The PDK used here is IHP SG13G2 with a modified .lib file: the timing, capacitance and power values were changed, while the .lef, .gds and wire RC files are unchanged. All results below are for the modified .lib, and differ from what the original PDK gives.

**config.mk**
```make
export PLATFORM = ihp-sg13g2
export DESIGN_NAME = pipe_stage
export DESIGN_NICKNAME = d
export VERILOG_FILES = /design/src/rtl/pipe_pkg.sv /design/src/rtl/pipe_stage.sv
export SDC_FILE = /design/constraint.sdc
export NUM_CORES = 1
export LEC_CHECK = 0
export BUFFER_PORTS_ARGS = -buffer_cell sg13g2_buf_2
export CORE_MARGIN = 35
export CORE_UTILIZATION = 54
export CTS_CLUSTER_SIZE = 7
export DETAILED_ROUTE_END_ITERATION = 8
export LIB_FILES = /design/modified/sg13g2_stdcell_typ_1p20V_25C.lib
export PLACE_DENSITY = 0.78
export SLEW_MARGIN = 5
export SYNTH_ARGS = -nofsm -noshare
export SYNTH_HDL_FRONTEND = slang
export SYNTH_SLANG_ARGS = --single-unit
```
**constraint.sdc**
```tcl
create_clock -name clk_i -period 8.95 [get_ports clk_i]
set_input_delay 0.4475 -clock clk_i [delete_from_list [all_inputs] [get_ports clk_i]]
set_output_delay 0.4475 -clock clk_i [all_outputs]
set_load 0.005 [all_outputs]
```
**src/rtl/pipe_pkg.sv**
```systemverilog
// rtl/pipe_pkg.sv - shared state encoding and NOP default for the skid-buffered pipe stage
package pipe_pkg;

  // Encoding doubles as the held-entry count.
  typedef enum logic [1:0] {
    EMPTY = 2'd0,
    BUSY  = 2'd1,
    FULL  = 2'd2
  } pipe_state_t;

  localparam logic [31:0] NOP_INSTR_DEFAULT = 32'h0000_0013;

endpackage

```
**src/rtl/pipe_stage.sv**
```systemverilog
// rtl/pipe_stage.sv - two-entry pipeline register (main + skid) with registered ready and flush
module pipe_stage
  import pipe_pkg::*;
#(
  parameter int          DATA_W    = 64,
  parameter int          CTRL_W    = 8,
  parameter logic [31:0] NOP_INSTR = NOP_INSTR_DEFAULT
) (
  input  logic              clk_i,
  input  logic              rst_i,
  input  logic              flush_i,
  input  logic              valid_i,
  output logic              ready_o,
  input  logic [31:0]       pc_i,
  input  logic [31:0]       instr_i,
  input  logic [CTRL_W-1:0] ctrl_i,
  input  logic [DATA_W-1:0] data_i,
  output logic              valid_o,
  input  logic              ready_i,
  output logic [31:0]       pc_o,
  output logic [31:0]       instr_o,
  output logic [CTRL_W-1:0] ctrl_o,
  output logic [DATA_W-1:0] data_o,
  output logic [1:0]        count_o
);

  typedef struct packed {
    logic [31:0]       pc;
    logic [31:0]       instr;
    logic [CTRL_W-1:0] ctrl;
    logic [DATA_W-1:0] data;
  } payload_t;

  pipe_state_t state_q, state_d;
  payload_t    main_q, skid_q, in_pl;
  logic        in_fire, out_fire;
  logic        load_main, load_skid, move_skid;

  assign in_pl    = '{pc: pc_i, instr: instr_i, ctrl: ctrl_i, data: data_i};
  assign valid_o  = (state_q != EMPTY);
  assign in_fire  = valid_i && ready_o;
  assign out_fire = valid_o && ready_i;

  always_comb begin
    state_d   = state_q;
    load_main = 1'b0;
    load_skid = 1'b0;
    move_skid = 1'b0;
    if (flush_i) begin
      state_d = EMPTY;
    end else begin
      unique case (state_q)
        EMPTY: begin
          if (in_fire) begin
            state_d   = BUSY;
            load_main = 1'b1;
          end
        end
        BUSY: begin
          if (in_fire && out_fire) begin
            load_main = 1'b1;
          end else if (in_fire) begin
            state_d   = FULL;
            load_skid = 1'b1;
          end else if (out_fire) begin
            state_d = EMPTY;
          end
        end
        FULL: begin
          if (out_fire) begin
            state_d   = BUSY;
            move_skid = 1'b1;
          end
        end
        default: state_d = EMPTY;
      endcase
    end
  end

  // ready_o is a flop fed from the next state, so ready_i never reaches it combinationally.
  always_ff @(posedge clk_i or posedge rst_i) begin
    if (rst_i) begin
      state_q <= EMPTY;
      ready_o <= 1'b1;
      main_q  <= '0;
      skid_q  <= '0;
    end else begin
      state_q <= state_d;
      ready_o <= (state_d != FULL);
      if (load_main) main_q <= in_pl;
      else if (move_skid) main_q <= skid_q;
      if (load_skid) skid_q <= in_pl;
    end
  end

  assign count_o = state_q;
  assign pc_o    = main_q.pc;
  assign data_o  = main_q.data;
  assign instr_o = valid_o ? main_q.instr : NOP_INSTR;
  assign ctrl_o  = valid_o ? main_q.ctrl : '0;

endmodule
```
**ihp-sg13g2_excerpts/config.mk**
```make
# Excerpt of ihp-sg13g2/config.mk
# The design's config.mk overrides what is set with ?=.
export DONT_USE_CELLS += \
sg13g2_lgcp_1 \
sg13g2_sighold \
sg13g2_slgcp_1 \
sg13g2_dfrbp_2
export MIN_ROUTING_LAYER    ?= Metal2
export MAX_ROUTING_LAYER    ?= Metal5
```
**ihp-sg13g2_excerpts/tech.lef**
```lef
# Excerpt of ihp-sg13g2/lef/sg13g2_tech.lef
LAYER Metal1
  TYPE ROUTING ;
  DIRECTION HORIZONTAL ;
  PITCH 0.42 ;
  WIDTH 0.16 ;
END Metal1
LAYER Metal2
  TYPE ROUTING ;
  DIRECTION VERTICAL ;
  PITCH 0.48 ;
  WIDTH 0.20 ;
END Metal2
LAYER Metal3
  TYPE ROUTING ;
  DIRECTION HORIZONTAL ;
  PITCH 0.42 ;
  WIDTH 0.20 ;
END Metal3
LAYER Metal4
  TYPE ROUTING ;
  DIRECTION VERTICAL ;
  PITCH 0.48 ;
  WIDTH 0.20 ;
END Metal4
LAYER Metal5
  TYPE ROUTING ;
  DIRECTION HORIZONTAL ;
  PITCH 0.42 ;
  WIDTH 0.20 ;
END Metal5
# Excerpt of ihp-sg13g2/lef/sg13g2_stdcell.lef
SITE CoreSite
  CLASS CORE ;
  SIZE 0.48 BY 3.78 ;
END CoreSite
```
**ihp-sg13g2_excerpts/setRC.tcl**
```tcl
# Excerpt of ihp-sg13g2/setRC.tcl
# kohm/um and pF/um, for estimates until the routed wires are extracted.
set_layer_rc -layer Metal2 -resistance 2.53519E-03 -capacitance 1.69121E-04
set_layer_rc -layer Metal3 -resistance 1.54329E-03 -capacitance 1.82832E-04
set_layer_rc -layer Metal4 -resistance 6.31424E-04 -capacitance 1.66454E-04
set_layer_rc -layer Metal5 -resistance 6.84051E-04 -capacitance 8.57431E-05
set_wire_rc -signal -resistance 2.07259E-03 -capacitance 1.73072E-04
set_wire_rc -clock -resistance 2.48603E-03 -capacitance 1.44812E-04
```
**ihp-sg13g2_excerpts/modified/cells.lib**
```liberty
/* modified .lib: these are not the original PDK's values */
/* An excerpt, not the whole library; the values are the modified ones that the flow read. It holds,
   for a selection of cell families, the type with the most instances after synthesis of run 1. It
   also covers part of the worst setup path after layout of run 1. Some of that path's arcs have
   their delay table, with only the index points near the path's slews and loads. Where several
   tables fit an arc's edges, the slowest sets its delay; tables that set no delay on this path are
   left out. Further tables are examples, with their first few index points only. Other cells,
   attributes and tables are omitted. */
/* /design/modified/sg13g2_stdcell_typ_1p20V_25C.lib (modified) */
library (sg13g2_stdcell_typ_1p20V_25C) {
  delay_model : table_lookup;
  capacitive_load_unit (1,pf);
  leakage_power_unit : "1pW";
  time_unit : "1ns";
  voltage_unit : "1V";
  nom_voltage : 1.2;
  power_lut_template (POWER_7x7ds1) {
    variable_1 : input_transition_time;
    variable_2 : total_output_net_capacitance;
  }
  lu_table_template (TIMING_DELAY_7x7ds1) {
    variable_1 : input_net_transition;
    variable_2 : total_output_net_capacitance;
  }
  power_lut_template (passive_POWER_7x1ds1) {
    variable_1 : input_transition_time;
  }
  cell (sg13g2_a22oi_1) {
    area : 10.8486;
    cell_leakage_power : 197.188;
    pin (Y) {
      direction : "output";
      function : "!((A1*A2)+(B1*B2))";
      timing () {
        related_pin : "B1";
        timing_sense : negative_unate;
        timing_type : combinational;
        when : "(A1 * !A2)";
        cell_fall (TIMING_DELAY_7x7ds1) {
          index_1 ("0.0966, 0.174, 0.3294");
          index_2 ("0.001, 0.0234");
          values ( \
            "0.0611695, 0.159588", \
            "0.0759046, 0.189275", \
            "0.0958358, 0.237919" \
          );
        }
      }
      internal_power () {
        related_pin : "B2";
        rise_power (POWER_7x7ds1) {
          index_1 ("0.0186, 0.0966");
          index_2 ("0.001, 0.0234");
          values ( \
            "0.00301416, 0.00329878", \
            "0.00270571, 0.0030354" \
          );
        }
      }
    }
    pin (A1) {
      direction : "input";
      capacitance : 0.00297947;
    }
    pin (A2) {
      direction : "input";
      capacitance : 0.00297186;
    }
    pin (B1) {
      direction : "input";
      capacitance : 0.00291636;
    }
    pin (B2) {
      direction : "input";
      capacitance : 0.00289477;
    }
  }
  cell (sg13g2_and3_1) {
    area : 12.7008;
    cell_leakage_power : 384.254;
    pin (X) {
      direction : "output";
      function : "(A*B*C)";
      timing () {
        related_pin : "C";
        timing_sense : positive_unate;
        timing_type : combinational;
        cell_rise (TIMING_DELAY_7x7ds1) {
          index_1 ("0.0186, 0.0966, 0.174");
          index_2 ("0.001, 0.0234, 0.039");
          values ( \
            "0.105025, 0.18189, 0.226879", \
            "0.13464, 0.212171, 0.257059", \
            "0.155835, 0.234853, 0.279998" \
          );
        }
      }
    }
    pin (A) {
      direction : "input";
      capacitance : 0.00167358;
    }
    pin (B) {
      direction : "input";
      capacitance : 0.00165951;
    }
    pin (C) {
      direction : "input";
      capacitance : 0.00166484;
    }
  }
  cell (sg13g2_buf_1) {
    area : 7.2576;
    cell_leakage_power : 220.634;
    pin (X) {
      direction : "output";
      function : "A";
      timing () {
        related_pin : "A";
        timing_sense : positive_unate;
        timing_type : combinational;
        cell_rise (TIMING_DELAY_7x7ds1) {
          index_1 ("0.0186, 0.0966, 0.174, 0.3294, 0.6408");
          index_2 ("0.0234, 0.039, 0.0648");
          values ( \
            "0.147603, 0.20338, 0.295448", \
            "0.191012, 0.24688, 0.338803", \
            "0.218597, 0.274359, 0.366437", \
            "0.259461, 0.315118, 0.40678", \
            "0.31873, 0.37391, 0.465455" \
          );
        }
      }
    }
    pin (A) {
      direction : "input";
      capacitance : 0.00153911;
    }
  }
  cell (sg13g2_dfrbpq_1) {
    area : 48.9888;
    cell_leakage_power : 1215.03;
    pin (Q) {
      direction : "output";
      function : "IQ";
      timing () {
        related_pin : "CLK";
        timing_sense : non_unate;
        timing_type : rising_edge;
        cell_rise (TIMING_DELAY_7x7ds1) {
          index_1 ("0.0186, 0.0966");
          index_2 ("0.0234, 0.039");
          values ( \
            "0.203832, 0.243682", \
            "0.238926, 0.278883" \
          );
        }
      }
    }
    pin (CLK) {
      direction : "input";
      capacitance : 0.00249271;
      internal_power () {
        rise_power (passive_POWER_7x1ds1) {
          index_1 ("0.0186, 0.0966, 0.174");
          values ( \
            "0.0113782, 0.0109803, 0.0110075" \
          );
        }
      }
    }
    pin (D) {
      direction : "input";
      capacitance : 0.00127766;
    }
    pin (RESET_B) {
      direction : "input";
      capacitance : 0.00457799;
    }
    ff (IQ,IQN) {
      clear : "RESET_B'";
      clocked_on : "CLK";
      next_state : "D";
    }
  }
  cell (sg13g2_inv_1) {
    area : 5.4432;
    cell_leakage_power : 156.878;
    pin (Y) {
      direction : "output";
      function : "!(A)";
      timing () {
        related_pin : "A";
        timing_sense : negative_unate;
        timing_type : combinational;
        cell_rise (TIMING_DELAY_7x7ds1) {
          index_1 ("0.0186, 0.0966");
          index_2 ("0.001, 0.0234");
          values ( \
            "0.0292019, 0.120554", \
            "0.0565634, 0.180878" \
          );
        }
      }
    }
    pin (A) {
      direction : "input";
      capacitance : 0.0025807;
    }
  }
  cell (sg13g2_mux2_1) {
    area : 18.144;
    cell_leakage_power : 374.435;
    pin (X) {
      direction : "output";
      function : "(!S*A0)+(S*A1)";
      timing () {
        related_pin : "A0";
        timing_sense : positive_unate;
        timing_type : combinational;
        cell_rise (TIMING_DELAY_7x7ds1) {
          index_1 ("0.0186, 0.0966, 0.174");
          index_2 ("0.001, 0.0234, 0.039");
          values ( \
            "0.0785401, 0.148746, 0.192875", \
            "0.113845, 0.184382, 0.228606", \
            "0.13787, 0.209294, 0.253661" \
          );
        }
      }
      internal_power () {
        related_pin : "S";
        rise_power (POWER_7x7ds1) {
          index_1 ("0.0186, 0.0966");
          index_2 ("0.001, 0.0234");
          values ( \
            "0.0147044, 0.0153209", \
            "0.0145564, 0.0151417" \
          );
        }
      }
    }
    pin (A0) {
      direction : "input";
      capacitance : 0.00247469;
    }
    pin (A1) {
      direction : "input";
      capacitance : 0.0025673;
    }
    pin (S) {
      direction : "input";
      capacitance : 0.00449478;
    }
  }
  cell (sg13g2_nand2_1) {
    area : 7.2576;
    cell_leakage_power : 232.362;
    pin (Y) {
      direction : "output";
      function : "!(A*B)";
      timing () {
        related_pin : "A";
        timing_sense : negative_unate;
        timing_type : combinational;
        cell_rise (TIMING_DELAY_7x7ds1) {
          index_1 ("0.0186, 0.0966");
          index_2 ("0.001, 0.0234, 0.039");
          values ( \
            "0.0247626, 0.0946777, 0.141805", \
            "0.0476391, 0.141169, 0.189977" \
          );
        }
      }
    }
    pin (A) {
      direction : "input";
      capacitance : 0.00236646;
    }
    pin (B) {
      direction : "input";
      capacitance : 0.00244206;
    }
  }
  cell (sg13g2_nor2_1) {
    area : 7.2576;
    cell_leakage_power : 236.332;
    pin (Y) {
      direction : "output";
      function : "!(A+B)";
    }
    pin (A) {
      direction : "input";
      capacitance : 0.00288865;
    }
    pin (B) {
      direction : "input";
      capacitance : 0.00277311;
    }
  }
  cell (sg13g2_nor2b_1) {
    area : 9.072;
    pin (Y) {
      direction : "output";
      function : "!(A+!B_N)";
      timing () {
        related_pin : "B_N";
        timing_sense : positive_unate;
        timing_type : combinational;
        cell_rise (TIMING_DELAY_7x7ds1) {
          index_1 ("0.0966, 0.174");
          index_2 ("0.001, 0.0234");
          values ( \
            "0.0938318, 0.210917", \
            "0.11302, 0.230266" \
          );
        }
      }
    }
    pin (A) {
      direction : "input";
      capacitance : 0.00277731;
    }
    pin (B_N) {
      direction : "input";
      capacitance : 0.00215263;
    }
  }
  cell (sg13g2_o21ai_1) {
    area : 9.072;
    cell_leakage_power : 173.497;
    pin (Y) {
      direction : "output";
      function : "!((A1+A2)*B1)";
      timing () {
        related_pin : "B1";
        timing_sense : negative_unate;
        timing_type : combinational;
        when : "(!A1 * A2)";
        cell_rise (TIMING_DELAY_7x7ds1) {
          index_1 ("0.0186, 0.0966");
          index_2 ("0.001, 0.0234, 0.039");
          values ( \
            "0.0220175, 0.0872449, 0.131167", \
            "0.0419933, 0.123695, 0.168572" \
          );
        }
      }
    }
    pin (A1) {
      direction : "input";
      capacitance : 0.00256238;
    }
    pin (A2) {
      direction : "input";
      capacitance : 0.00253886;
    }
    pin (B1) {
      direction : "input";
      capacitance : 0.00243932;
    }
  }
  cell (sg13g2_or2_1) {
    area : 9.072;
    cell_leakage_power : 236.684;
    pin (X) {
      direction : "output";
      function : "(A+B)";
      timing () {
        related_pin : "A";
        timing_sense : positive_unate;
        timing_type : combinational;
        cell_rise (TIMING_DELAY_7x7ds1) {
          index_1 ("0.0186, 0.0966");
          index_2 ("0.001, 0.0234");
          values ( \
            "0.059185, 0.128458", \
            "0.0982069, 0.168029" \
          );
        }
      }
    }
    pin (A) {
      direction : "input";
      capacitance : 0.00175281;
    }
    pin (B) {
      direction : "input";
      capacitance : 0.00163096;
    }
  }
}
```
# results with the modified .lib
* Yosys cells after proc, flatten, opt, wreduce, memory -nomap -nowiden
Cells that the tools add are included.
** Storage, ports and cells
- Register bits :: 275
- Bits of input ports :: 141
- Logic and storage cells :: 40
** Operators by class
- Equal/unequal tests :: 3
- Muxes and demuxes :: 21
- Reductions and logical operators :: 6
** Operator list (count)
- $mux W136 :: 2
- $mux W32 :: 1
- $mux W2 :: 6
- $mux W1 :: 9
- $mux W8 :: 1
- $pmux W2 S3 :: 1
- $reduce_bool A2 Y1 :: 2
- $logic_and A1 B1 Y1 :: 3
- $eq A2 B1 Y1 const B :: 1
- $eq A2 B2 Y1 const B :: 1
- $logic_not A2 Y1 :: 1
- $ne A2 B2 Y1 const B :: 1
- $pmux W1 S2 :: 1

* Logic depth before layout (Yosys ltp)
Gate-level depths: netlist of run 1.
- Word-level depth :: 8
- Gate-level depth with buffers :: 9

* Least setup slack after synthesis of run 1
No wires, ideal clock.
- Path kind :: in2reg
- Start point :: input flush_i
- End point :: register main_q, in the netlist data_o[0]
- Setup time :: 0.110 ns
- Data arrival time :: 1.237 ns
- Data required time :: 8.840 ns
- Setup slack :: 7.603 ns
- Cell stages on the path :: 9
- Path buffers :: 5
- Path through :: buf_2 -> nor2b_1 -> and3_1 -> buf_2 -> or2_1 -> buf_8 -> buf_16 -> buf_8 -> o21ai_1
** On the way
- Longest elaborated chain between the ends :: 2
** Ends and longest elaborated chain
- start: declaration :: RTL line pipe_stage.sv:11 : input logic flush_i,
- $mux W1 :: RTL line pipe_stage.sv:49 : if (flush_i) begin
- $mux W136 / $reduce_bool A2 Y1 (equally long branches)
- end signal: assignment :: RTL line pipe_stage.sv:90 : if (load_main) main_q <= in_pl;
- end signal: assignment :: RTL line pipe_stage.sv:91 : else if (move_skid) main_q <= skid_q;
- end: declaration :: RTL line pipe_stage.sv:35 : payload_t main_q, skid_q, in_pl;
Parallel ways exist; a longest one is shown, timed or not.
A chain may end at the register's enable or synchronous reset.

* Final worst setup path of run 1
- Start point :: register state_q[1], in the netlist count_o[1]
- End point :: register main_q, in the netlist data_o[9]
** On the way
- Longest elaborated chain between the ends :: 7
** Ends and longest elaborated chain
- start: declaration :: RTL line pipe_stage.sv:34 : pipe_state_t state_q, state_d;
- start signal: assignment :: RTL line pipe_stage.sv:88 : state_q <= state_d;
- $reduce_bool A2 Y1 :: RTL line pipe_stage.sv:40 : assign valid_o = (state_q != EMPTY);
- $logic_and A1 B1 Y1 :: RTL line pipe_stage.sv:42 : assign out_fire = valid_o && ready_i;
- $logic_and A1 B1 Y1 :: RTL line pipe_stage.sv:60 : if (in_fire && out_fire) begin
- $mux W1 :: RTL line pipe_stage.sv:60
- $pmux W1 S2 :: RTL line pipe_stage.sv:52 : unique case (state_q)
- $mux W1 :: RTL line pipe_stage.sv:49
- $mux W136 / $reduce_bool A2 Y1 (equally long branches)
Parallel ways exist; a longest one is shown, timed or not.

* Use of the excerpt's cells after synthesis of run 1
** Instances and area
- dfrbpq_1 :: count 275, area 13471.9 um2
- mux2_1 :: count 141, area 2558.3 um2
- inv_1 :: count 139, area 756.6 um2
- o21ai_1 :: count 136, area 1233.8 um2
- a22oi_1 :: count 135, area 1464.6 um2
- buf_1 :: count 101, area 733.0 um2
- nor2_1 :: count 39, area 283.0 um2
- nand2_1 :: count 6, area 43.5 um2
- nor2b_1 :: count 2, area 18.1 um2
- and3_1 :: count 1, area 12.7 um2
- or2_1 :: count 1, area 9.1 um2
- types not in the excerpt (7) :: count 67, area 910.8 um2
- total :: count 1043, area 21495.5 um2

* Cell delays on the worst setup path of the routed design of run 1
Extracted parasitics: loads include the wires, and delays are computed at the effective capacitance, not at the whole load.
** Launch
- Path kind :: reg2reg
- Clock arrival at the launching flip-flop :: 0.3610 ns
** Arcs
- dfrbpq_1 :: arc CLK->Q, transitions rise->rise, wire delay to the input 0.0000 ns, input slew 0.0312 ns, load 0.0348 pF, cell delay 0.2383 ns, output arrival 0.5993 ns
- nor2b_1 :: arc B_N->Y, transitions rise->rise, wire delay to the input 0.0004 ns, input slew 0.1345 ns, load 0.0066 pF, cell delay 0.1327 ns, output arrival 0.7324 ns
- and3_1 :: arc C->X, transitions rise->rise, wire delay to the input 0.0001 ns, input slew 0.0675 ns, load 0.0092 pF, cell delay 0.1518 ns, output arrival 0.8842 ns
- buf_1 :: arc A->X, transitions rise->rise, wire delay to the input 0.0001 ns, input slew 0.0557 ns, load 0.0323 pF, cell delay 0.2000 ns, output arrival 1.0844 ns
- buf_1 :: arc A->X, transitions rise->rise, wire delay to the input 0.0001 ns, input slew 0.1756 ns, load 0.0335 pF, cell delay 0.2546 ns, output arrival 1.3392 ns
- buf_1 :: arc A->X, transitions rise->rise, wire delay to the input 0.0007 ns, input slew 0.1824 ns, load 0.0394 pF, cell delay 0.2777 ns, output arrival 1.6176 ns
- buf_1 :: arc A->X, transitions rise->rise, wire delay to the input 0.0005 ns, input slew 0.2127 ns, load 0.0323 pF, cell delay 0.2605 ns, output arrival 1.8786 ns
- buf_1 :: arc A->X, transitions rise->rise, wire delay to the input 0.0004 ns, input slew 0.1768 ns, load 0.0373 pF, cell delay 0.2686 ns, output arrival 2.1476 ns
- buf_1 :: arc A->X, transitions rise->rise, wire delay to the input 0.0006 ns, input slew 0.2020 ns, load 0.0372 pF, cell delay 0.2751 ns, output arrival 2.4233 ns
- buf_1 :: arc A->X, transitions rise->rise, wire delay to the input 0.0005 ns, input slew 0.2018 ns, load 0.0311 pF, cell delay 0.2532 ns, output arrival 2.6770 ns
- a22oi_1 :: arc B1->Y, transitions rise->fall, wire delay to the input 0.0003 ns, input slew 0.1703 ns, load 0.0101 pF, cell delay 0.1207 ns, output arrival 2.7979 ns
- o21ai_1 :: arc B1->Y, transitions fall->rise, wire delay to the input 0.0002 ns, input slew 0.0902 ns, load 0.0041 pF, cell delay 0.0516 ns, output arrival 2.8497 ns
** End of the path
- Data arrival time :: 2.8497 ns
- Data required time :: 9.1880 ns
- Setup slack :: 6.3382 ns

# results with the modified .lib
==> flow_summary.yaml, run 1 <==
status:
  status: "complete, no violations"
floorplan:
  die_area_um2: 72650
  die_width_um: 269.5
  rows: 52
  nWellTaps: 0
  core_um2: 39150
  io-pin-count: 281
  starting_density: 0.5491
  chipHeight_um: 269.5
grt:
  vias_in_the_first_global_route: 9017
  global_route.usage.total: 0.08124
  globalRouteOverflowTotal: 0
  wire_length_of_the_first_global_routing_pass_um: 68180
  grt_antenna_before_repair: 0
  grt_max_degree: 9
min_path:
  hold_class: "input pin to register"
  hp-start: "flush_i"
cts:
  cts.path.max_buffers: 3
  tritoncts: "built"
  cts_num_sinks: 275
  cts_htree_levels: 3
  post_cts_resized: 0
  cts_setup_buffers: 0
  cts_root_buf: "sg13g2_buf_8"
  worstSkewPairLatency_ns: 0.36
  cts_hold_buffers: 0
  worst_setup_hold_path_clk_slew_ns: 0.03
  cts_buffers: 49
final_layout:
  sequential_cell_area_um2: 13470
  drive_gt1_frac: 0.2457
  multi_input_area_um2: 5668
  fin_nets: 1489
  antenna_cells_inserted: 0
  flow.area_growth_from_synthesis_pct: 18.68
  fillCellCount: 1760
placement:
  buffer_ports.inserted: 280
  gp_congestion: 0.5746
  dp_hpwl_um: 37910
sta:
  timing.max_slew.rel_slack: 0.8768
  drv_fanout: 0
  worst_pin_slew_ns: 0.3089
  fin_worst_hold_slack_ns: 0.2578
  final-hold-violation-count: 0
  finalMaxSlewViolations: 0
  report.final.setup_viol: 0
  post-route-period-util: 0.2918
  worst_clock_skew_ns: 0.01328
  timing.setup.tns_ns: 0
  fmaxAchievable_ghz: 0.3829
  rsz0062_at_grt: "false"
  final_period_minus_worst_setup_slack_ns: 2.612
setup_path:
  maximum_net_fanout_on_the_critical_path: 8
  crit_start: "count_o[1]$_DFF_PP0_"
  setup.worst_path.end_class: "register"
  start_kind: "register"
  criticalPathCategory: "register to register"
  crit_arrival_ns: 2.85
  startpoint_of_the_worst_slack_reg_to_reg_timing_path: "count_o[1]$_DFF_PP0_"
  endpoint_required_time_on_the_critical_path_ns: 9.19
route:
  detailroute.wirelength.metal3_um: 21910
  wl_metal2_um: 24130
  vias_per_cell: 6.255
  drt_iter0_drc: 340
  drtAntennaViolNets: 0
  totalWireLength_um: 46710
  first_drt_pass_iteration_count: 4
  drt_drc_violations_left: 0
  num_vias: 8426
  detail_route.wl_per_cell_um: 34.68
  metal4RoutedLength_um: 666
synthesis:
  synth-simple-area-share: 0.01891
  synth.ff_latch_count: 275
  muxShareOfSynthArea: 0.1190
  synth.yosys.seq_area_share: 0.6267
  yosysUniqueCellTypes: 18
  synth_cells: 1043
  synthXorXnorAreaFrac: 0
  ys.flop_type: "sg13g2_dfrbpq_1"
  synth_fp_nets: 1184
  synth_comb_area_leader: "compound AO/OA/AOI/OAI gates"
  synth_top_area_share: 0.6267
  complex_gate_fraction_of_the_synthesized_area: 0.1255
  synth_top_area_cell: "sg13g2_dfrbpq_1"
  ys_top_cells_by_area: "sg13g2_dfrbpq_1 63%, sg13g2_mux2_1 12%, sg13g2_a22oi_1 6.8%, sg13g2_o21ai_1 5.7%, sg13g2_inv_1 3.5%"
  syn_area_um2: 21500
  yosysWarningCount: 1
  average_size_of_a_mapped_cell_um2: 20.61
power:
  vdd_ir_drop_max_mv: 2.308
  power.density_cell_area_nw_per_um2: 164.5
  leakagePower_nw: 1783
flow_run:
  cap_violations: 0
==> Yosys cell counts, drive strengths merged, types with 2 or more instances <==
cell type  number
a22oi         135
buf           165
dfrbpq        275
inv           139
mux2          141
nand2           6
nor2           39
nor2b           2
o21ai         136
==> per-layer routing <==
| layer | global-route usage | vias to the layer above | part of all wire |
|---|---|---|---|
| Metal3 | 0.1383 | 152 | 0.47 |
| Metal4 | 0 | 0 | 0.014 |
| Metal2 | 0.1916 | 3978 | 0.52 |
| Metal1 | - | 4296 | - |
| Metal5 | 0 | - | 0 |
==> worst max-delay path, stage by stage (launching register included) <==
cell	delay [ns]
sg13g2_dfrbpq_1	0.24
sg13g2_nor2b_1	0.13
sg13g2_and3_1	0.15
sg13g2_buf_1	0.20
sg13g2_buf_1	0.25
sg13g2_buf_1	0.28
sg13g2_buf_1	0.26
sg13g2_buf_1	0.27
sg13g2_buf_1	0.28
sg13g2_buf_1	0.25
sg13g2_a22oi_1	0.12
sg13g2_o21ai_1	0.05
==> cell type report <==
type                    count  area share
flip-flops and latches    275      0.5279
multi-input cells         464      0.2221
repair buffers            419      0.1391
clock buffers              50     0.08120
inverters                 139     0.02965
==> cell usage in the layout, fill, tap and decap left out <==
master | Yosys | final
sg13g2_buf_2 | 38 | 280
sg13g2_dfrbpq_1 | 275 | 275
sg13g2_mux2_1 | 141 | 141
sg13g2_inv_1 | 139 | 139
sg13g2_buf_1 | 101 | 139
sg13g2_o21ai_1 | 136 | 136
sg13g2_a22oi_1 | 135 | 135
sg13g2_buf_16 | 1 | 41
sg13g2_nor2_1 | 39 | 39
sg13g2_buf_8 | 13 | 9
sg13g2_nand2_1 | 6 | 6
sg13g2_nor2b_1 | 2 | 2
sg13g2_nand2b_1 | 1 | 1
sg13g2_nor3_1 | 1 | 1
sg13g2_nor4_2 | 1 | 1
sg13g2_and3_1 | 1 | 1
sg13g2_or2_1 | 1 | 1
==> registers in the layout, summed over array words and instances, names as in the netlist <==
name,cells
skid_q,136
data_o,64
ready_o,1
count_o,2
main_q,40
pc_o,32
==> where the power goes <==
| part | switching [mW] | internal (mW) | total, mW |
|---|---|---|---|
| clock network | 0.305 | 1.23 | 1.53 |
| logic | 0.158 | 0.313 | 0.471 |
| registers | 0.0871 | 2.11 | 2.19 |
| total | 0.550 | 3.65 | 4.20 |
==> worst paths after layout <==
check	end	slack, ns	depth (start not counted)
max in group asynchronous	data_o[38]$_DFFE_PP0P_	6.73	8
worst max-delay path	data_o[9]$_DFFE_PP0P_	6.34	11
worst min-delay path	count_o[0]$_DFF_PP0_	0.26	2
min in group asynchronous	data_o[60]$_DFFE_PP0P_	0.48	2
worst min register to register	main_q[102]$_DFFE_PP0P_	0.28	2
worst max register to register	data_o[9]$_DFFE_PP0P_	6.34	11
==> metrics by stage <==
step	power, mW	cell area (um2)	instances	setup WS [ns]	utilization
finish	4.198	25520	1347	6.338	0.6517
detailed placement	2.681	23450	1297	6.127	0.5988
CTS	4.212	25520	1347	6.397	0.6517
floorplan	2.541	21500	1043	2.465	-
global placement	2.665	23450	1297	6.231	0.5988
global route	4.306	25520	1347	6.160	0.6517
==> cell families (layout without fill, tap and decap cells) <==
family,Yosys count,after routing
DFF,275,275
and+or+nand+nor,52,52
AOI/OAI and AO/OA,271,271
muxes,141,141
buffers and inverters,304,608
No activity file was read; power rests on OpenSTA's default activity.
==> run 2, diff against run 1 <==
- CORE_UTILIZATION: 54 -> 49
- PLACE_DENSITY: 0.78 -> 0.75
- clock period: 8.95 -> 2.1 ns (I/O delays scaled with it)
# results with the modified .lib
==> run 2 against run 1 <==
  * Power rose to 4.3 times the previous value
  * Via count up 10%
  * Global-route usage up 0.58 points
  * Critical endpoint is now skid_q[25]$_DFFE_PP0P_
  * Worst setup slack worse by 6.0 ns
  * Sequential cell count unchanged
  * Combinational power rose to 4.9 times the previous value
  * Worst hold slack worse by 0.24 ns
  * Clock skew down 0.0049 ns
==> flow_summary.yaml, run 2 (same netlist as run 1, synthesis figures left out) <==
status:
  status: "complete, no violations"
cts:
  cts_buffers: 49
  tritoncts: "built"
  cts_hold_buffers: 138
  cts_htree_levels: 3
  cts_setup_buffers: 0
  worstSkewPairLatency_ns: 0.36
  cts.path.max_buffers: 3
  cts_num_sinks: 275
  worst_setup_hold_path_clk_slew_ns: 0.03
  cts_root_buf: "sg13g2_buf_8"
  post_cts_resized: 0
sta:
  final_period_minus_worst_setup_slack_ns: 1.730
  finalMaxSlewViolations: 0
  setup_slack_ns: 0.3697
  post-route-period-util: 0.8239
  drv_fanout: 0
  timing.setup.tns_ns: 0
  worst_pin_slew_ns: 0.3451
  fmaxAchievable_ghz: 0.5779
  report.final.setup_viol: 0
  rsz0062_at_grt: "false"
  timing.max_slew.rel_slack: 0.8624
  final-hold-violation-count: 0
  worst_clock_skew_ns: 0.008389
setup_path:
  crit_arrival_ns: 1.97
  rr_worst_depth: 6
  setup.worst_path.end_class: "register"
  criticalPathCategory: "input pin to register"
  endpoint_required_time_on_the_critical_path_ns: 2.34
  maximum_net_fanout_on_the_critical_path: 8
  start_kind: "input pin"
power:
  share_clk_of_total_power: 0.359
  vdd_ir_drop_max_mv: 9.804
  leakagePower_nw: 2026
  power.density_cell_area_nw_per_um2: 653.3
  seqPwrFrac: 0.514
  internal-power_mw: 15.78
  switching_power_mw: 2.448
  switching_power_share_of_the_total: 0.1343
  power.share.combinational: 0.127
route:
  vias_per_cell: 6.207
  drtAntennaViolNets: 0
  drt_drc_violations_left: 0
  detail_route.wl_per_cell_um: 35.64
  num_vias: 9310
  first_drt_pass_iteration_count: 5
  totalWireLength_um: 53470
  drt_iter0_drc: 578
placement:
  dp_slack_ns: 0.4242
  buffer_ports.inserted: 280
  placement.cell_area_um2: 23580
  dp_hpwl_um: 38920
  gp_congestion: 0.5791
final_layout:
  layout_commonest_cell: "sg13g2_buf_2"
  layout.core_utilization: 0.6532
  multi_input_area_um2: 5668
  most-common-layout-cells: "290 x sg13g2_buf_2, 275 x sg13g2_dfrbpq_1, 144 x sg13g2_buf_1"
  flow.area_growth_from_synthesis_pct: 29.78
  fillCellCount: 1787
  largest_register_ff_count: 136
  fin_nets: 1642
  registers.top_by_ff_count: "skid_q"
  design_area_um2: 27900
  sequential_cell_area_um2: 13470
  antenna_cells_inserted: 0
  drive_gt1_frac: 0.2280
floorplan:
  die_width_um: 279.5
  io-pin-count: 281
  nWellTaps: 0
  starting_density: 0.5033
  die_area_um2: 78100
  core_um2: 42720
  rows: 54
  chipHeight_um: 279.5
min_path:
  hold_class: "input pin to asynchronous set/reset pin"
flow_run:
  cap_violations: 0
grt:
  wire_length_of_the_first_global_routing_pass_um: 77500
  grt_max_degree: 9
  global_route.usage.total: 0.08702
  grt_antenna_before_repair: 0
  vias_in_the_first_global_route: 9899
  globalRouteOverflowTotal: 0
-- run 2: critical path: stages --
cell,delay (ns)
sg13g2_dlygate4sd3_1,0.48
sg13g2_buf_2,0.14
sg13g2_nor2b_1,0.12
sg13g2_nand2_1,0.31
sg13g2_buf_1,0.31
sg13g2_buf_1,0.30
sg13g2_mux2_1,0.21
-- run 2: area by class of cell --
class	instances	share of cell area
sequential	275	0.4828
timing repair buffer	572	0.2125
multi-input combinational	464	0.2031
clock buffer	50	0.07426
inverter	139	0.02731
-- run 2: final timing paths --
check                                             from                       to  slack (ns)
max in group asynchronous                        rst_i  skid_q[116]$_DFFE_PP0P_        1.20
worst max-delay path                           ready_i   skid_q[25]$_DFFE_PP0P_        0.37
worst max register to register       ready_o$_DFF_PP1_   skid_q[25]$_DFFE_PP0P_        0.44
worst min register to register  data_o[10]$_DFFE_PP0P_   data_o[10]$_DFFE_PP0P_        0.27
worst min-delay path                             rst_i   data_o[39]$_DFFE_PP0P_        0.02
min in group clk_i                             valid_i     count_o[0]$_DFF_PP0_        0.13
-- run 2: power groups by stage --
stage | Combinational, mW | Clock [mW] | Sequential, mW
2_1_floorplan | 1.38 | 0 | 9.30
3_3_place_gp | 1.99 | 0 | 9.39
3_5_place_dp | 2.03 | 0 | 9.40
4_1_cts | 2.30 | 6.56 | 9.36
5_1_grt | 2.49 | 6.76 | 9.46
6_report | 2.32 | 6.54 | 9.38
-- run 2: metrics by stage --
step | power (mW) | hold WS [ns] | cells
2_1_floorplan | 10.68 | 0.2248 | 1043
3_3_place_gp | 11.37 | 0.2644 | 1312
3_5_place_dp | 11.44 | 0.2689 | 1312
4_1_cts | 18.21 | 0.01428 | 1500
5_1_grt | 18.71 | 0.0008323 | 1500
6_report | 18.23 | 0.02060 | 1500
-- run 2: layer usage --
layer,vias up,GRT usage,routed length [um]
Metal1,4618,-,-
Metal2,4460,0.2148,28060
Metal3,228,0.1405,24130
Metal4,4,0,1254
Metal5,-,0,23
==> run 3, diff against run 2 <==
- ABC_AREA: default -> 1
- CORE_UTILIZATION: 49 -> 51
- PLACE_DENSITY: 0.75 -> 0.76
- clock period: 2.1 -> 1.45 ns (I/O delays scaled with it)
# results with the modified .lib
==> run 3 against run 2 <==
  * Utilization is 0.56 points lower
  * Largest cell class unchanged
  * Routed wire length is 12% higher
  * Via count is 28% higher
==> flow_summary.yaml, run 3 <==
sta:
  setup_slack_ns: 0.07247
  report.final.setup_viol: 0
  fin_worst_hold_slack_ns: 0.03419
  final_period_minus_worst_setup_slack_ns: 1.378
  rsz0062_at_grt: "true"
  post-route-period-util: 0.9500
  finalMaxSlewViolations: 0
  final-hold-violation-count: 0
  timing.max_slew.rel_slack: 0.8887
  drv_fanout: 0
  fmaxAchievable_ghz: 0.7259
  worst_pin_slew_ns: 0.2790
  worst_clock_skew_ns: 0.01109
  timing.setup.tns_ns: 0
route:
  drtAntennaViolNets: 0
  maxUsedRoutingLayer: "Metal4"
  detail_route.wl_per_cell_um: 28.25
  detailroute.wirelength.metal3_um: 26270
  totalWireLength_um: 60150
  vias_per_cell: 5.604
  num_vias: 11930
  drt_drc_violations_left: 0
  drt_iter0_drc: 621
  first_drt_pass_iteration_count: 5
  wl_metal2_um: 31940
  metal4RoutedLength_um: 1936
synthesis:
  synth.ff_latch_count: 275
  synth.yosys.seq_area_share: 0.5352
  synth_cells: 1620
  synth_top_area_share: 0.5352
  yosysUniqueCellTypes: 21
  count_leader_synth: "sg13g2_nand2_1"
  ys_top_cells_by_area: "sg13g2_dfrbpq_1 54%, sg13g2_nand2_1 10%, sg13g2_nor2b_1 6.3%, sg13g2_nor3_1 5.0%, sg13g2_a21oi_1 4.9%"
  syn_area_um2: 25170
  ys.flop_type: "sg13g2_dfrbpq_1"
  average_size_of_a_mapped_cell_um2: 15.54
  synth_top_area_cell: "sg13g2_dfrbpq_1"
  synth_top_cells_by_count: "348 x sg13g2_nand2_1, 275 x sg13g2_dfrbpq_1, 175 x sg13g2_nor2b_1, 140 x sg13g2_inv_1"
  synth_fp_nets: 1761
  yosysWarningCount: 1
floorplan:
  die_area_um2: 85360
  die_width_um: 292.2
  io-pin-count: 281
  core_um2: 48620
  starting_density: 0.5177
  chipHeight_um: 292.2
  rows: 58
  nWellTaps: 0
grt:
  vias_in_the_first_global_route: 12390
  grt_max_degree: 9
  wire_length_of_the_first_global_routing_pass_um: 89160
  global_route.usage.total: 0.08940
  globalRouteOverflowTotal: 0
  grt_antenna_before_repair: 0
cts:
  worst_setup_hold_path_clk_slew_ns: 0.03
  cts.path.max_buffers: 3
  cts_htree_levels: 3
  cts_buffers: 49
  cts_num_sinks: 275
  tritoncts: "built"
  cts_root_buf: "sg13g2_buf_8"
  worstSkewPairLatency_ns: 0.37
final_layout:
  fillCellCount: 2280
  fin_nets: 2271
  flow.area_growth_from_synthesis_pct: 25.09
  drive_gt1_frac: 0.2250
  most-common-layout-cells: "348 x sg13g2_nand2_1, 347 x sg13g2_buf_2, 275 x sg13g2_dfrbpq_1"
  layout_commonest_cell: "sg13g2_nand2_1"
  registers.top_by_ff_count: "skid_q"
  largest_register_ff_count: 136
  antenna_cells_inserted: 0
  fin_cells: 2129
setup_path:
  maximum_net_fanout_on_the_critical_path: 8
  crit_arrival_ns: 1.62
  start_kind: "register"
  endpoint_required_time_on_the_critical_path_ns: 1.69
  criticalPathCategory: "register to register"
  setup.worst_path.end_class: "register"
power:
  leakagePower_nw: 2366
  vdd_ir_drop_max_mv: 17.95
  total_power_mw: 26.15
  power.density_cell_area_nw_per_um2: 830.6
status:
  status: "complete, no violations"
placement:
  gp_congestion: 0.5644
  placed_cells_incl_taps: 1939
  buffer_ports.inserted: 280
  dp_hpwl_um: 44740
  dp_slack_ns: 0.0002960
flow_run:
  cap_violations: 0
min_path:
  hold_class: "input pin to register"
==> run 3: changes by cell type in the layout (fill, tap and decap cells not counted), sizes merged, moves of 134 or more <==
cell	delta
nor3	+138
nor2b	+173
a21oi	+135
a22oi	-134
mux2	-141
nand2	+403
==> run 3: per-layer routing <==
| metal | global-route usage | vias up |
|---|---|---|
| Metal1 | - | 6153 |
| Metal2 | 0.2215 | 5514 |
| Metal3 | 0.1413 | 264 |
| Metal4 | 0.002876 | 0 |
| Metal5 | 0 | - |
==> run 3: worst paths after layout <==
path	slack [ns]	end	depth (start not counted)	startpoint
min in group asynchronous	0.17	skid_q[12]$_DFFE_PP0P_	3	rst_i
setup reg to reg	0.07	skid_q[52]$_DFFE_PP0P_	8	count_o[1]$_DFF_PP0_
hold / removal	0.03	count_o[0]$_DFF_PP0_	5	valid_i
hold reg to reg	0.27	data_o[46]$_DFFE_PP0P_	2	data_o[46]$_DFFE_PP0P_
max in group asynchronous	0.60	main_q[85]$_DFFE_PP0P_	5	rst_i
setup / recovery	0.07	skid_q[52]$_DFFE_PP0P_	8	count_o[1]$_DFF_PP0_
==> run 3: power breakdown <==
group	switching, mW	internal [mW]
registers	0.561	12.8
clock network	1.95	7.57
logic	1.27	1.97
==> run 3: critical path: stages (launching register included) <==
cell             delay (ns)
sg13g2_dfrbpq_1        0.19
sg13g2_inv_2           0.08
sg13g2_nand2_1         0.09
sg13g2_nor3_2          0.18
sg13g2_buf_4           0.23
sg13g2_buf_2           0.18
sg13g2_buf_2           0.18
sg13g2_nor2_1          0.05
sg13g2_a21oi_1         0.07
==> run 3: per-stage QoR <==
stage	utilization	area, um2
after detailed placement	0.5552	26990
after CTS	0.6450	31360
after global routing	0.6476	31490
after floorplan	-	25180
final	0.6476	31490
after global placement	0.5552	26990
==> run 3: cells by family after synthesis <==
logic type | Yosys count | synth area share
buffers and inverters | 335 | 0.1307
DFF | 275 | 0.5352
and+or+nand+nor | 869 | 0.2831
AOI/OAI and AO/OA | 141 | 0.05103
==> run 3: area by class of cell <==
cell class	count	area [um2]	share of cell area
Sequential cell	275	13470	0.4279
Multi-Input combinational cell	1010	8413	0.2672
Inverter	143	800.2	0.02541
Timing Repair Buffer	651	6730	0.2137
Clock buffer	50	2072	0.06581
==> run 3: what timing repair did <==
action | in CTS | in global routing
hold endpoints to repair | 174 | 0
setup buffers | 0 | 1
setup endpoints to repair | 33 | 184
gates resized for setup | 7 | 36
hold buffers | 139 | 0
pin swaps | 0 | 2
